<file path="src/rtl/float_class_arbiter_pkg.sv">
// Shared definitions for the float class arbiter: class bit positions,
// exponent constant and output-stage state encoding.
package float_class_arbiter_pkg;

  localparam int CLS_ZERO = 0;
  localparam int CLS_NORM = 1;
  localparam int CLS_SUB  = 2;
  localparam int CLS_INF  = 3;
  localparam int CLS_NAN  = 4;
  localparam int NUM_CLS  = 5;

  localparam logic [7:0] EXP_ALL_ONES = 8'hFF;

  typedef enum logic {
    ST_EMPTY = 1'b0,
    ST_FULL  = 1'b1
  } state_t;

endpackage

</file>
<file path="src/rtl/float_class_arbiter_classify.sv">
// Combinational IEEE-754 single-precision classifier producing a one-hot class.
// The sign bit does not affect the class, so only bits [30:0] are taken.
module float_class_arbiter_classify
  import float_class_arbiter_pkg::*;
(
  input  logic [30:0] data,
  output logic [4:0]  float_type
);

  logic [7:0]  exp_f;
  logic [22:0] man_f;

  assign exp_f = data[30:23];
  assign man_f = data[22:0];

  // Decode {exp all zero, exp all ones, mantissa zero} into exactly one class bit
  always_comb begin
    float_type = 5'b00000;
    case ({(exp_f == 8'h00), (exp_f == EXP_ALL_ONES), (man_f == 23'd0)})
      3'b101:  float_type[CLS_ZERO] = 1'b1;
      3'b100:  float_type[CLS_SUB]  = 1'b1;
      3'b011:  float_type[CLS_INF]  = 1'b1;
      3'b010:  float_type[CLS_NAN]  = 1'b1;
      default: float_type[CLS_NORM] = 1'b1;
    endcase
  end

endmodule

</file>
<file path="src/rtl/float_class_arbiter.sv">
// Two-requester round-robin front end for a shared float classifier, with a
// single registered result stage and per-class saturating completion counters.
module float_class_arbiter
  import float_class_arbiter_pkg::*;
#(
  parameter int CNT_W = 16
) (
  input  logic             clk,
  input  logic             reset,
  input  logic             req0_valid,
  input  logic [31:0]      req0_data,
  output logic             req0_ready,
  input  logic             req1_valid,
  input  logic [31:0]      req1_data,
  output logic             req1_ready,
  output logic             out_valid,
  input  logic             out_ready,
  output logic [4:0]       out_type,
  output logic             out_sign,
  output logic             out_src,
  input  logic             clr_cnt,
  output logic [CNT_W-1:0] cnt_zero,
  output logic [CNT_W-1:0] cnt_norm,
  output logic [CNT_W-1:0] cnt_sub,
  output logic [CNT_W-1:0] cnt_inf,
  output logic [CNT_W-1:0] cnt_nan
);

  function automatic logic [CNT_W-1:0] sat_inc(input logic [CNT_W-1:0] v);
    if (v == {CNT_W{1'b1}}) begin
      return v;
    end else begin
      return v + {{(CNT_W-1){1'b0}}, 1'b1};
    end
  endfunction

  state_t           state;
  state_t           state_next;
  logic             rr_last;
  logic             can_accept;
  logic             accept;
  logic             grant;
  logic             out_hs;
  logic [31:0]      sel_data;
  logic [4:0]       sel_type;
  logic [CNT_W-1:0] cnt [NUM_CLS];

  // Round-robin grant; rr_last names the requester granted most recently
  always_comb begin
    can_accept = 1'b0;
    accept     = 1'b0;
    grant      = 1'b0;
    if (reset) begin
      can_accept = 1'b0;
    end else begin
      can_accept = (state == ST_EMPTY) || out_ready;
    end
    if (can_accept) begin
      if (req0_valid && req1_valid) begin
        accept = 1'b1;
        grant  = ~rr_last;
      end else if (req0_valid) begin
        accept = 1'b1;
        grant  = 1'b0;
      end else if (req1_valid) begin
        accept = 1'b1;
        grant  = 1'b1;
      end else begin
        accept = 1'b0;
        grant  = 1'b0;
      end
    end else begin
      accept = 1'b0;
      grant  = 1'b0;
    end
  end

  assign req0_ready = accept & ~grant;
  assign req1_ready = accept & grant;
  assign sel_data   = grant ? req1_data : req0_data;
  assign out_hs     = (state == ST_FULL) & out_ready;
  assign out_valid  = (state == ST_FULL);

  float_class_arbiter_classify u_classify (
    .data       (sel_data[30:0]),
    .float_type (sel_type)
  );

  // Output stage next state: refill wins over drain
  always_comb begin
    state_next = state;
    case (state)
      ST_EMPTY: begin
        if (accept) begin
          state_next = ST_FULL;
        end else begin
          state_next = ST_EMPTY;
        end
      end
      ST_FULL: begin
        if (accept) begin
          state_next = ST_FULL;
        end else if (out_ready) begin
          state_next = ST_EMPTY;
        end else begin
          state_next = ST_FULL;
        end
      end
      default: state_next = ST_EMPTY;
    endcase
  end

  // State register
  always_ff @(posedge clk) begin
    if (reset) begin
      state <= ST_EMPTY;
    end else begin
      state <= state_next;
    end
  end

  // Result register and round-robin pointer, loaded only on acceptance
  always_ff @(posedge clk) begin
    if (reset) begin
      out_type <= 5'b00000;
      out_sign <= 1'b0;
      out_src  <= 1'b0;
      rr_last  <= 1'b1;
    end else if (accept) begin
      out_type <= sel_type;
      out_sign <= sel_data[31];
      out_src  <= grant;
      rr_last  <= grant;
    end
  end

  // Per-class completion counters; clear takes priority over a coincident count
  always_ff @(posedge clk) begin
    if (reset || clr_cnt) begin
      for (int i = 0; i < NUM_CLS; i++) begin
        cnt[i] <= {CNT_W{1'b0}};
      end
    end else if (out_hs) begin
      for (int i = 0; i < NUM_CLS; i++) begin
        if (out_type[i]) begin
          cnt[i] <= sat_inc(cnt[i]);
        end
      end
    end
  end

  assign cnt_zero = cnt[CLS_ZERO];
  assign cnt_norm = cnt[CLS_NORM];
  assign cnt_sub  = cnt[CLS_SUB];
  assign cnt_inf  = cnt[CLS_INF];
  assign cnt_nan  = cnt[CLS_NAN];

endmodule
</file>
<file path="config.mk">
export PLATFORM = asap7
export DESIGN_NAME = float_class_arbiter
export DESIGN_NICKNAME = d
export VERILOG_FILES = /design/src/rtl/float_class_arbiter_pkg.sv /design/src/rtl/float_class_arbiter_classify.sv /design/src/rtl/float_class_arbiter.sv
export SDC_FILE = /design/constraint.sdc
export NUM_CORES = 1
export LEC_CHECK = 0
export BUFFER_PORTS_ARGS = -buffer_cell BUFx2_ASAP7_75t_R
export CAP_MARGIN = 30
export CORE_MARGIN = 2
export CORE_UTILIZATION = 40
export CORNER = WC
export CTS_BUF_LIST = BUFx8_ASAP7_75t_R
export DETAILED_ROUTE_END_ITERATION = 8
export HOLD_SLACK_MARGIN = 8.0
export PLACE_DENSITY = 0.64
export SETUP_SLACK_MARGIN = 15.0
export SYNTH_ARGS = -nofsm -noshare
export SYNTH_HDL_FRONTEND = slang
export SYNTH_SLANG_ARGS = --single-unit
</file>
<file path="constraint.sdc">
# times in ps, capacitances in fF
create_clock -name clk -period 490 [get_ports clk]
set_input_delay 73.5 -clock clk [delete_from_list [all_inputs] [get_ports clk]]
set_output_delay 73.5 -clock clk [all_outputs]
set_load 1 [all_outputs]
</file>
Word-level counts from Yosys, hierarchy flattened
Memory sizes are Yosys's and may differ from the RTL's.
Cells that the tools add are included.

word-level totals
  logic and storage cells = 103
  register bits after elaboration = 9
  input bits = 70
  memories kept = 1
  output and inout bits = 90
  memory bits (writable) = 80

operators by class
  mux-type cells = 65
  equality and inequality tests = 10
  bitwise logic cells = 11
  reduce and logical (&&, ||, !) cells = 6
  $add $sub $neg = 5

memory list
  name  words  bits a word  rd ports  clocked after Yosys merged registers in  wr ports  RTL line                   source
  cnt   5      16           5         0                                        5         float_class_arbiter.sv:46  logic [CNT_W-1:0] cnt [NUM_CLS];

operator list
  kind                     number
  $mux W16                 25
  $add A16 B1 Y16 const B  5
  $eq A16 B16 Y1 const B   5
  $mux W1                  38
  $mux W32                 1
  $logic_not A23 Y1        1
  $eq A8 B8 Y1 const B     1
  $logic_not A8 Y1         1
  $eq A3 B2 Y1 const B     2
  $eq A3 B3 Y1 const B     2
  $or A1 B1 Y1             5
  $reduce_or A4 Y1         1
  $and A1 B1 Y1            3
  $not A1 Y1               3
  $logic_or A1 B1 Y1       2
  $pmux W1 S2              1
  $logic_and A1 B1 Y1      1

Depth between registers and ports, before layout
Gate-level depths: netlist of the first run.

  word-level depth = 9
  gate-level depth with buffers = 9
  mapped depth without buffers = 6

By module
From an unflattened synthesis of the first run, not the netlist that was laid out.

unflattened totals
  cell total of the unflattened synthesis = 685
  area, all modules = 79.957 um^2

by module, submodules not included
  module                        cells an instance  seq. area each (um^2)  area each (um^2)  times used
  float_class_arbiter           663                25.952                 77.391            1
  float_class_arbiter_classify  22                 0.000                  2.566             1

Least setup slack after synthesis of the first run
No wires, ideal clock.

  path type = flip-flop to flip-flop
  from = memory cnt[2][0] (netlist: cnt[0][32])
  to = memory cnt[2][7] (netlist: cnt[0][39])
  slack = -15.2 ps
  data required time = 482.1 ps
  path buffers = 2
  arrival time = 497.3 ps
  cell stages (with the launch flop) = 9
  cell sequence = DFFHQNx1 -> OR5x1 -> OR4x1 -> BUFx6f -> OA33x2 -> AND3x2 -> AO21x1 -> OA211x2 -> BUFx6f

RTL lines
  item                RTL line
  start: declaration  float_class_arbiter.sv:46

==> results.ini, run 1 <==
[logic_synthesis]
yosysSeqAreaShare_pct=36.7
ys_ff_latch=89
ys_top_cells_by_count=98 x INVx1, 89 x DFFHQNx1, 45 x AO21x1
syn_area_um2=70.7
synth.largest_area_cell=DFFHQNx1
synth_warnings=1
syn_area_per_cell_um2=0.121
synth_top_area_share_pct=36.7
synthFlopType=DFFHQNx1
yosysMostFrequentCell=INVx1
synth_async_sr_flop_share_pct=0
syn-num-nets=655
synth_cell_type_count=36
synth_area_leaders=DFFHQNx1 37%, INVx1 6.1%, AO21x1 5.6%
netlist_instances=585

[global_routing]
grt_pass1_wl_mm=2.88
grt_pass1_vias=5755
grt_start_max_net_pins=38
grt_overflow=0
grt_usage_pct=7.33

[power]
p_leak_nw=1230
vdd_drop_max_mv=1.28
p_int_uw=260
power_frac_clock_pct=34.7
powerDensity_nw_per_um2=3920
p_comb_share_pct=13.3
p_sw_share_pct=25.4
power_frac_seq_pct=51.9
netSwitchingPower_uw=89.0

[clock_tree]
cts_root_buf=BUFx8
cts_max_path_buffers=2
cts_sinks=89
htree_levels=3
clk_latency_ps=79
numCtsBuffers=9
clk_pin_slew_ps=27
cts-hold-fix-buffers=0
cts_tree=built

[placement]
io_buffers=159
gp_congestion=0.597
place_area_um2=86.7
place_worst_setup_slack_ps=17.5
dpl.hpwl_mm=1.52

[drt]
dr.pass1.iters=3
first_iter_violations=115
routed_wl_mm=1.83
wl_per_cell_um=2.07
dr_wl_m3_um=809
m2_length_um=671
num_vias=5978
m4WireLength_um=267
drt.antenna.violating_nets=0
drc=0
via_per_inst=6.77

[floorplan]
fp.dieH_um=17.3
die-area_um2=299
core_region_area_um2=171
row_count=48
die_w_um=17.3
initial_utilization_pct=41.2
io_pins=160

[timing]
max_freq_mhz=2150
hold_violations=0
final.setup_skew_ps=6.08
fin_crit_sh_pct=95.0
rsz0062_at_grt=true
maxSlewHeadroom_pct=37.6
worst_slew_pin_slew_ps=200
finalWorstSetupSlack_ps=24.6
maxSlewViolCount=0
finalCriticalPeriod_ps=465
setup_viol_count_final=0

[worst_setup_path]
start_kind=flop
worstPathMaxFanout=7
crit_required_ps=549
crit_path_end_kind=flop
cp_slowest_cell=DFFHQNx1
arrival_ps=525
criticalPathCategory=flop to flop
crit_chain=OR4x1 -> OR3x1 -> OR2x2 -> OR5x1 -> XNOR2x2 -> AND2x2
critical_path.max_stage_delay_ps=86

[finish]
area_delta_synth_final_pct=26.5
stdcell_area_um2=89.4
nNetsFinal=852
antenna_cells=0
fillCellCount=937
layout-drive-gt1-share_pct=42.4
final_core_util_pct=52.1

[job]
max_cap_violations=0

[hold_path]
min_path_type=primary input to flop

[run_status]
outcome=finished, final reports clean

==> what timing repair did <==
action	4_1_cts	5_1_grt
resized for setup	2	2
endpoints found under the setup margin	2	6
pin swaps	0	2
endpoints found under the hold margin	0	0
setup buffers	1	2
==> metrics by stage <==
| stage | hold slack [ps] | setup TNS, ps | power (mW) | std cells |
|---|---|---|---|---|
| floorplan | 78.9 | -18.3 | 0.216 | 585 |
| global placement | 83.1 | 0 | 0.233 | 864 |
| detailed placement | 83.7 | 0 | 0.234 | 864 |
| CTS | 64.1 | 0 | 0.352 | 881 |
| global route | 67.4 | 0 | 0.361 | 883 |
| finish | 65.6 | 0 | 0.350 | 883 |
==> final cells by class <==
class	instances	area [µm²]	share of cell area, %
sequential	89	26.0	29.0
tap	96	2.80	3.13
clock inverter	6	0.525	0.587
clock buffer	10	1.75	1.96
timing repair buffer	216	15.8	17.6
multi-input combinational	368	38.3	42.8
inverter	98	4.29	4.80
==> kinds of logic (layout without fill, tap and decap cells) <==
kind of cell / Yosys count / after routing / synth area share [%]
buffers and inverters: 128 / 330 / 9.55
DFF: 89 / 89 / 36.7
xor gates and xnor gates: 13 / 13 / 2.95
and+or+nand+nor: 216 / 216 / 29.3
AOI/OAI and AO/OA: 139 / 139 / 21.4
==> flip-flops by register name, summed over array words and instances (netlist names) <==
signal,count
out_valid,1
rr_last,1
out_src,1
out_sign,1
out_type,5
cnt,80
==> path summary, 6_finish.rpt <==
path	startpoint	to	slack (ps)	cells after the start
max	cnt[0][3]$_SDFFCE_PN0P_	cnt[0][11]$_SDFFCE_PN0P_	25	6
min	reset	out_src$_SDFFE_PP0P_	66	3
max reg2reg	cnt[0][3]$_SDFFCE_PN0P_	cnt[0][11]$_SDFFCE_PN0P_	25	6
min reg2reg	cnt[0][31]$_SDFFCE_PN0P_	cnt[0][31]$_SDFFCE_PN0P_	84	1
==> power groups by stage <==
stage	clock, mW	combinational, mW	sequential (mW)
4_1_cts	0.123	0.0468	0.182
3_3_place_gp	0	0.0456	0.188
2_1_floorplan	0	0.0271	0.189
6_report	0.122	0.0467	0.182
5_1_grt	0.130	0.0495	0.182
3_5_place_dp	0	0.0463	0.188
==> metal layers <==
metal	vias to the layer above	track usage, %	share of wire (%)
M5	0	2.60	4.2
M3	353	13.5	44
M6	0	0	0
M4	87	5.11	15
M1	2425	-	-
M2	3113	14.8	37
M7	-	0	0
==> cell usage in the layout, fill, tap and decap left out, types with 13 or more instances in the layout <==
master	count
OA21x2	25
OR2x2	22
AND2x2	19
OR3x1	40
OR5x1	18
AND4x1	13
AO21x1	45
DFFHQNx1	89
AND3x1	23
BUFx2	214
OAI21x1	31
OR4x1	30
INVx1	99
XNOR2x2	13
NOR2x1	23
==> critical path, delay by kind of cell, from the launching register on <==
kind / cells / cell delay [ps]
xor gates and xnor gates: 1 / 46
and+or+nand+nor: 5 / 312
DFF: 1 / 86
Power figures use the tool's default switching activity.
==> run 2: changes to the inputs <==
CELL_PAD_IN_SITES_DETAIL_PLACEMENT = 1   (was unset)
CELL_PAD_IN_SITES_GLOBAL_PLACEMENT = 2   (was unset)
CORE_UTILIZATION = 30   (was 40)
PLACE_DENSITY = 0.76   (was 0.64)
==> run 2 against run 1 <==
Effect of this change:
- clock skew shrank 1.0 ps
- first-iteration DRC count shrank 20%
- cell area grew 1.2%
- core utilization shrank 13 points
- critical path depth is the same
- hold slack lost 19 ps
- worst setup slack gained 2.7 ps
- largest cell class unchanged
- highest routed layer unchanged
==> results.ini, run 2 (synthesis gave the netlist of run 1 again) <==
[placement]
gp_congestion=0.575
dpl.hpwl_mm=1.70
place_worst_setup_slack_ps=17.8
dp_cells=885
io_buffers=159

[timing]
max_freq_mhz=2160
finalWorstSetupSlack_ps=27.3
maxSlewHeadroom_pct=38.6
final.setup_skew_ps=5.05
worst_slew_pin_slew_ps=196
fin_crit_sh_pct=94.4
finalCriticalPeriod_ps=463
rsz0062_at_grt=true
finalSetupTns_ps=0
setup_viol_count_final=0
hold_violations=0
maxSlewViolCount=0

[finish]
top_regs=cnt (80), out_type (5)
stdcell_count=905
final_cell_mix=217 x BUFx2, 99 x INVx1, 89 x DFFHQNx1
area_delta_synth_final_pct=28.0
antenna_cells=0
largest_reg_flops=80
largest_register=cnt
final_common_cell=BUFx2
nNetsFinal=858
layout-drive-gt1-share_pct=42.9

[clock_tree]
numCtsBuffers=9
cts_sinks=89
cts_tree=built
cts_max_path_buffers=2
cts_root_buf=BUFx8
cts-hold-fix-buffers=0
htree_levels=3
clk_latency_ps=78
clk_pin_slew_ps=27

[floorplan]
die_w_um=19.3
fp.dieH_um=19.3
initial_utilization_pct=30.6
core_region_area_um2=231
die-area_um2=374
row_count=56
io_pins=160

[worst_setup_path]
start_kind=flop
worstPathMaxFanout=7
crit_family=simple AND/OR/NAND/NOR gates
critical_path.max_stage_delay_ps=86
crit_buf_inv=0
crit_required_ps=549
arrival_ps=522
crit_path_end_kind=flop
criticalPathCategory=flop to flop
cp_slowest_cell=DFFHQNx1
crit_chain=OR4x1 -> OR3x1 -> OR2x2 -> OR5x1 -> XNOR2x2 -> AND2x2

[drt]
first_iter_violations=92
num_vias=5932
drt.antenna.violating_nets=0
via_per_inst=6.55
dr.pass1.iters=3
wl_per_cell_um=2.26
drc=0
routed_wl_mm=2.04

[global_routing]
grt_usage_pct=6.59
grt_pass1_wl_mm=3.15
grt_start_max_net_pins=38
grt_overflow=0
grt_pass1_vias=6060

[power]
powerDensity_nw_per_um2=3900
p_leak_nw=1240
vdd_drop_max_mv=1.19
total_power_uw=353

[run_status]
outcome=finished, final reports clean

[job]
max_cap_violations=0

[hold_path]
min_path_type=primary input to flop

-- run 2: timing repair --
item	4_1_cts	5_1_grt
endpoints found under the hold margin	0	0
resized for setup	2	2
pin swaps	0	1
setup endpoints to repair	2	4
setup buffers	1	3
-- run 2: metal layers --
layer	track usage [%]	vias to the layer above	wire length [µm]
M1	-	2437	-
M2	12.7	3126	767
M3	12.9	301	932
M4	4.60	68	268
M5	2.10	0	74
M6	0	0	0
M7	0	-	0
-- run 2: cell type report --
class                   instances  area (µm²)
fillers                      1531         141
multi-input cells             368        38.3
flip-flops and latches         89        26.0
repair buffers                222        16.4
inverters                      98        4.29
well taps                     112        3.27
clock buffers                  11        1.92
clock inverters                 5       0.365
-- run 2: tightest hold or removal path, stage by stage --
cell     delay [ps]
BUFx2            20
OR2x2            35
AOI21x1          15
-- run 2: report_power, final --
group	switching (mW)	leakage, nW	internal [mW]
Sequential	0.00353	228	0.177
Combinational	0.0238	973	0.0246
Clock	0.0601	41.6	0.0626
Total	0.0875	1240	0.264
-- run 2: path summary, 6_finish.rpt --
kind / from / endpoint / slack [ps] / depth (start not counted)
worst min register to register: cnt[0][60]$_SDFFCE_PN0P_ / cnt[0][60]$_SDFFCE_PN0P_ / 85 / 1
worst max-delay path: cnt[0][1]$_SDFFCE_PN0P_ / cnt[0][11]$_SDFFCE_PN0P_ / 27 / 6
worst max register to register: cnt[0][1]$_SDFFCE_PN0P_ / cnt[0][11]$_SDFFCE_PN0P_ / 27 / 6
worst min-delay path: reset / cnt[0][63]$_SDFFCE_PN0P_ / 46 / 3
-- run 2: stage by stage --
stage / utilization [%] / area [µm²] / hold WS, ps
after floorplan: - / 71.0 / 78.9
after global placement: 37.9 / 87.6 / 83.7
after detailed placement: 37.9 / 87.6 / 85.0
after CTS: 39.0 / 90.1 / 42.7
after global routing: 39.2 / 90.5 / 46.0
final: 39.2 / 90.5 / 46.1
==> run 3: changes to the inputs <==
ABC_AREA = 1   (was unset)
ABC_CLOCK_PERIOD_IN_PS = 490   (was unset)
CORE_UTILIZATION = 31   (was 30)
CTS_BUF_LIST = unset   (was BUFx8_ASAP7_75t_R)
PLACE_DENSITY = 0.75   (was 0.76)
==> run 3 against run 2 <==
Effect of this change:
- clock power rose by 5%
- core utilization fell by 0.82 points
- global-route usage is 0.92 points lower
- combinational power decreased by 8.1%
- cell area is 24% higher
- sequential cell count unchanged
- register-to-register slack improved by 4 ps
- critical path type unchanged
- critical endpoint is now cnt[0][68]$_SDFFCE_PN0P_
- largest cell class unchanged
- highest routed layer unchanged
==> results.ini, run 3 <==
[global_routing]
grt_start_max_net_pins=43
grt_busiest_layer=M2
m2_usage_pct=12.0
grt_usage_pct=5.66
use_m4_pct=4.02
grt_overflow=0
grt_pass1_vias=6536
m3_usage_pct=10.3
grt_pass1_wl_mm=3.33

[drt]
drc=0
dr_wl_m3_um=918
num_vias=6605
wl_per_cell_um=1.90
dr.pass1.iters=2
m2_length_um=869
drt.antenna.violating_nets=0
via_per_inst=5.94
routed_wl_mm=2.11
m4WireLength_um=271
first_iter_violations=76

[worst_setup_path]
endpoint=cnt[0][68]$_SDFFCE_PN0P_
reg2reg_to=cnt[0][68]$_SDFFCE_PN0P_
start_kind=flop
worstPathMaxFanout=21
timing.rr.start=out_valid$_SDFF_PP0_
crit_chain=BUFx2 -> INVx4 -> AND3x1 -> NOR3x1 -> AOI21x1 -> BUFx4 -> NAND2x1 -> NOR2x1 -> AO21x1
path_depth=9
r2r_cells=9
crit_buf_inv=3
arrival_ps=535
rrSetupSlack_ps=31
cp_slowest_cell=BUFx4
crit_start=out_valid$_SDFF_PP0_
critical_path.max_stage_delay_ps=100
crit_family=buffers and inverters
crit_required_ps=566
crit_path_end_kind=flop
criticalPathCategory=flop to flop

[clock_tree]
cts_sinks=89
clk_latency_ps=97
clk_pin_slew_ps=39
numCtsBuffers=9
cts_tree=built
cts_max_path_buffers=2
cts_root_buf=BUFx4
htree_levels=3

[timing]
finalSetupTns_ps=0
maxSlewViolCount=0
fin_crit_sh_pct=93.7
max_freq_mhz=2180
maxSlewHeadroom_pct=59.4
rsz0062_at_grt=true
hold_violations=0
finalCriticalPeriod_ps=459
setup_viol_count_final=0
final.setup_skew_ps=7.29
worst_slew_pin_slew_ps=130
finalWorstSetupSlack_ps=30.9

[power]
p_leak_nw=1530
vdd_drop_max_mv=1.68
powerDensity_nw_per_um2=3080

[finish]
final_cell_mix=196 x BUFx2, 136 x NAND2x1, 110 x OAI21x1
fillCellCount=1896
final_common_cell=BUFx2
nNetsFinal=1051
top_regs=cnt (80), out_type (5)
largest_register=cnt
antenna_cells=0
area_delta_synth_final_pct=20.9
layout-drive-gt1-share_pct=36.1
largest_reg_flops=80

[logic_synthesis]
yosysSeqAreaShare_pct=27.9
synth_top_area_share_pct=27.9
yosysMostFrequentCell=NAND2x1
syn_area_um2=92.9
synth_warnings=1
synth_cell_type_count=32
syn_area_per_cell_um2=0.118
syn-num-nets=858
netlist_instances=788
ys_top_cells_by_count=136 x NAND2x1, 110 x OAI21x1, 102 x INVx1
synth.largest_area_cell=DFFHQNx1
synth_async_sr_flop_share_pct=0
ys_ff_latch=89
synthFlopType=DFFHQNx1
synth_area_leaders=DFFHQNx1 28%, OAI21x1 14%, NAND2x1 13%

[placement]
io_buffers=159
dpl.hpwl_mm=1.73
place_worst_setup_slack_ps=7.48
gp_congestion=0.544

[floorplan]
die_w_um=21.3
fp.dieH_um=21.3
die-area_um2=454
core_region_area_um2=293
row_count=63
initial_utilization_pct=31.7
io_pins=160

[hold_path]
min_path_type=primary input to flop

[job]
max_cap_violations=0

[run_status]
outcome=finished, final reports clean

-- run 3: repair_timing --
action | 4_1_cts | 5_1_grt
setup buffers | 5 | 14
endpoints found under the hold margin | 0 | 0
setup endpoints to repair | 33 | 44
cloned | 0 | 2
hold buffers | 0 | 0
pin swaps | 1 | 2
gates resized for setup | 10 | 7
-- run 3: power breakdown --
group	leakage [nW]	total [mW]	internal (mW)	switching, mW
clock network	42.9	0.129	0.0690	0.0596
registers	227	0.172	0.170	0.00117
logic	1260	0.0454	0.0183	0.0258
total	1530	0.346	0.257	0.0866
-- run 3: per-layer routing --
metal,up-vias,part of all wire [%]
M1,2842,-
M7,-,0
M3,250,43
M5,0,2.6
M2,3446,41
M6,0,0
M4,67,13
-- run 3: kinds of logic (layout without fill, tap and decap cells) --
kind of cell    Yosys count  after routing  synth area share [%]
buf+inv                 156            354                  9.62
compound gates          175            175                  21.2
simple gates            335            335                  35.5
xor+xnor                 33             33                  5.70
flops                    89             89                  27.9
-- run 3: how the worst min path moves through the flow --
stage                                     to  cells past startpoint  slack [ps]                startpoint
global route            out_valid$_SDFF_PP0_                      3          21                     reset
floorplan           cnt[0][63]$_SDFFCE_PN0P_                      1          76  cnt[0][63]$_SDFFCE_PN0P_
detailed placement  cnt[0][63]$_SDFFCE_PN0P_                      1          81  cnt[0][63]$_SDFFCE_PN0P_
finish                  out_valid$_SDFF_PP0_                      3          27                     reset
CTS                     out_valid$_SDFF_PP0_                      3          23                     reset
global placement    cnt[0][63]$_SDFFCE_PN0P_                      1          78  cnt[0][63]$_SDFFCE_PN0P_
-- run 3: worst register-to-register path: cells and delay by family (launching register included) --
family / cells / stage delay, ps
and+or+nand+nor: 4 / 130
buffers and inverters: 3 / 158
AOI/OAI and AO/OA: 2 / 67
DFF: 1 / 86
-- run 3: through the flow --
step | instances | area [µm²] | power [mW] | hold WS (ps) | util (%)
after floorplan | 788 | 92.9 | 0.209 | 76.3 | -
final | 1112 | 112 | 0.346 | 27.3 | 38.3
after global placement | 1076 | 108 | 0.223 | 78.3 | 36.9
after CTS | 1097 | 111 | 0.349 | 23.5 | 37.9
after detailed placement | 1076 | 108 | 0.223 | 80.8 | 36.9
after global routing | 1112 | 112 | 0.358 | 20.8 | 38.3
-- run 3: area by class of cell --
type	count	area (µm²)	share of cell area, %
clock buffer	14	2.14	1.91
clock inverter	2	0.146	0.130
inverter	130	6.20	5.52
multi-input combinational	543	58.2	51.8
sequential	89	26.0	23.1
tap	126	3.67	3.27
timing repair buffer	208	16.0	14.2
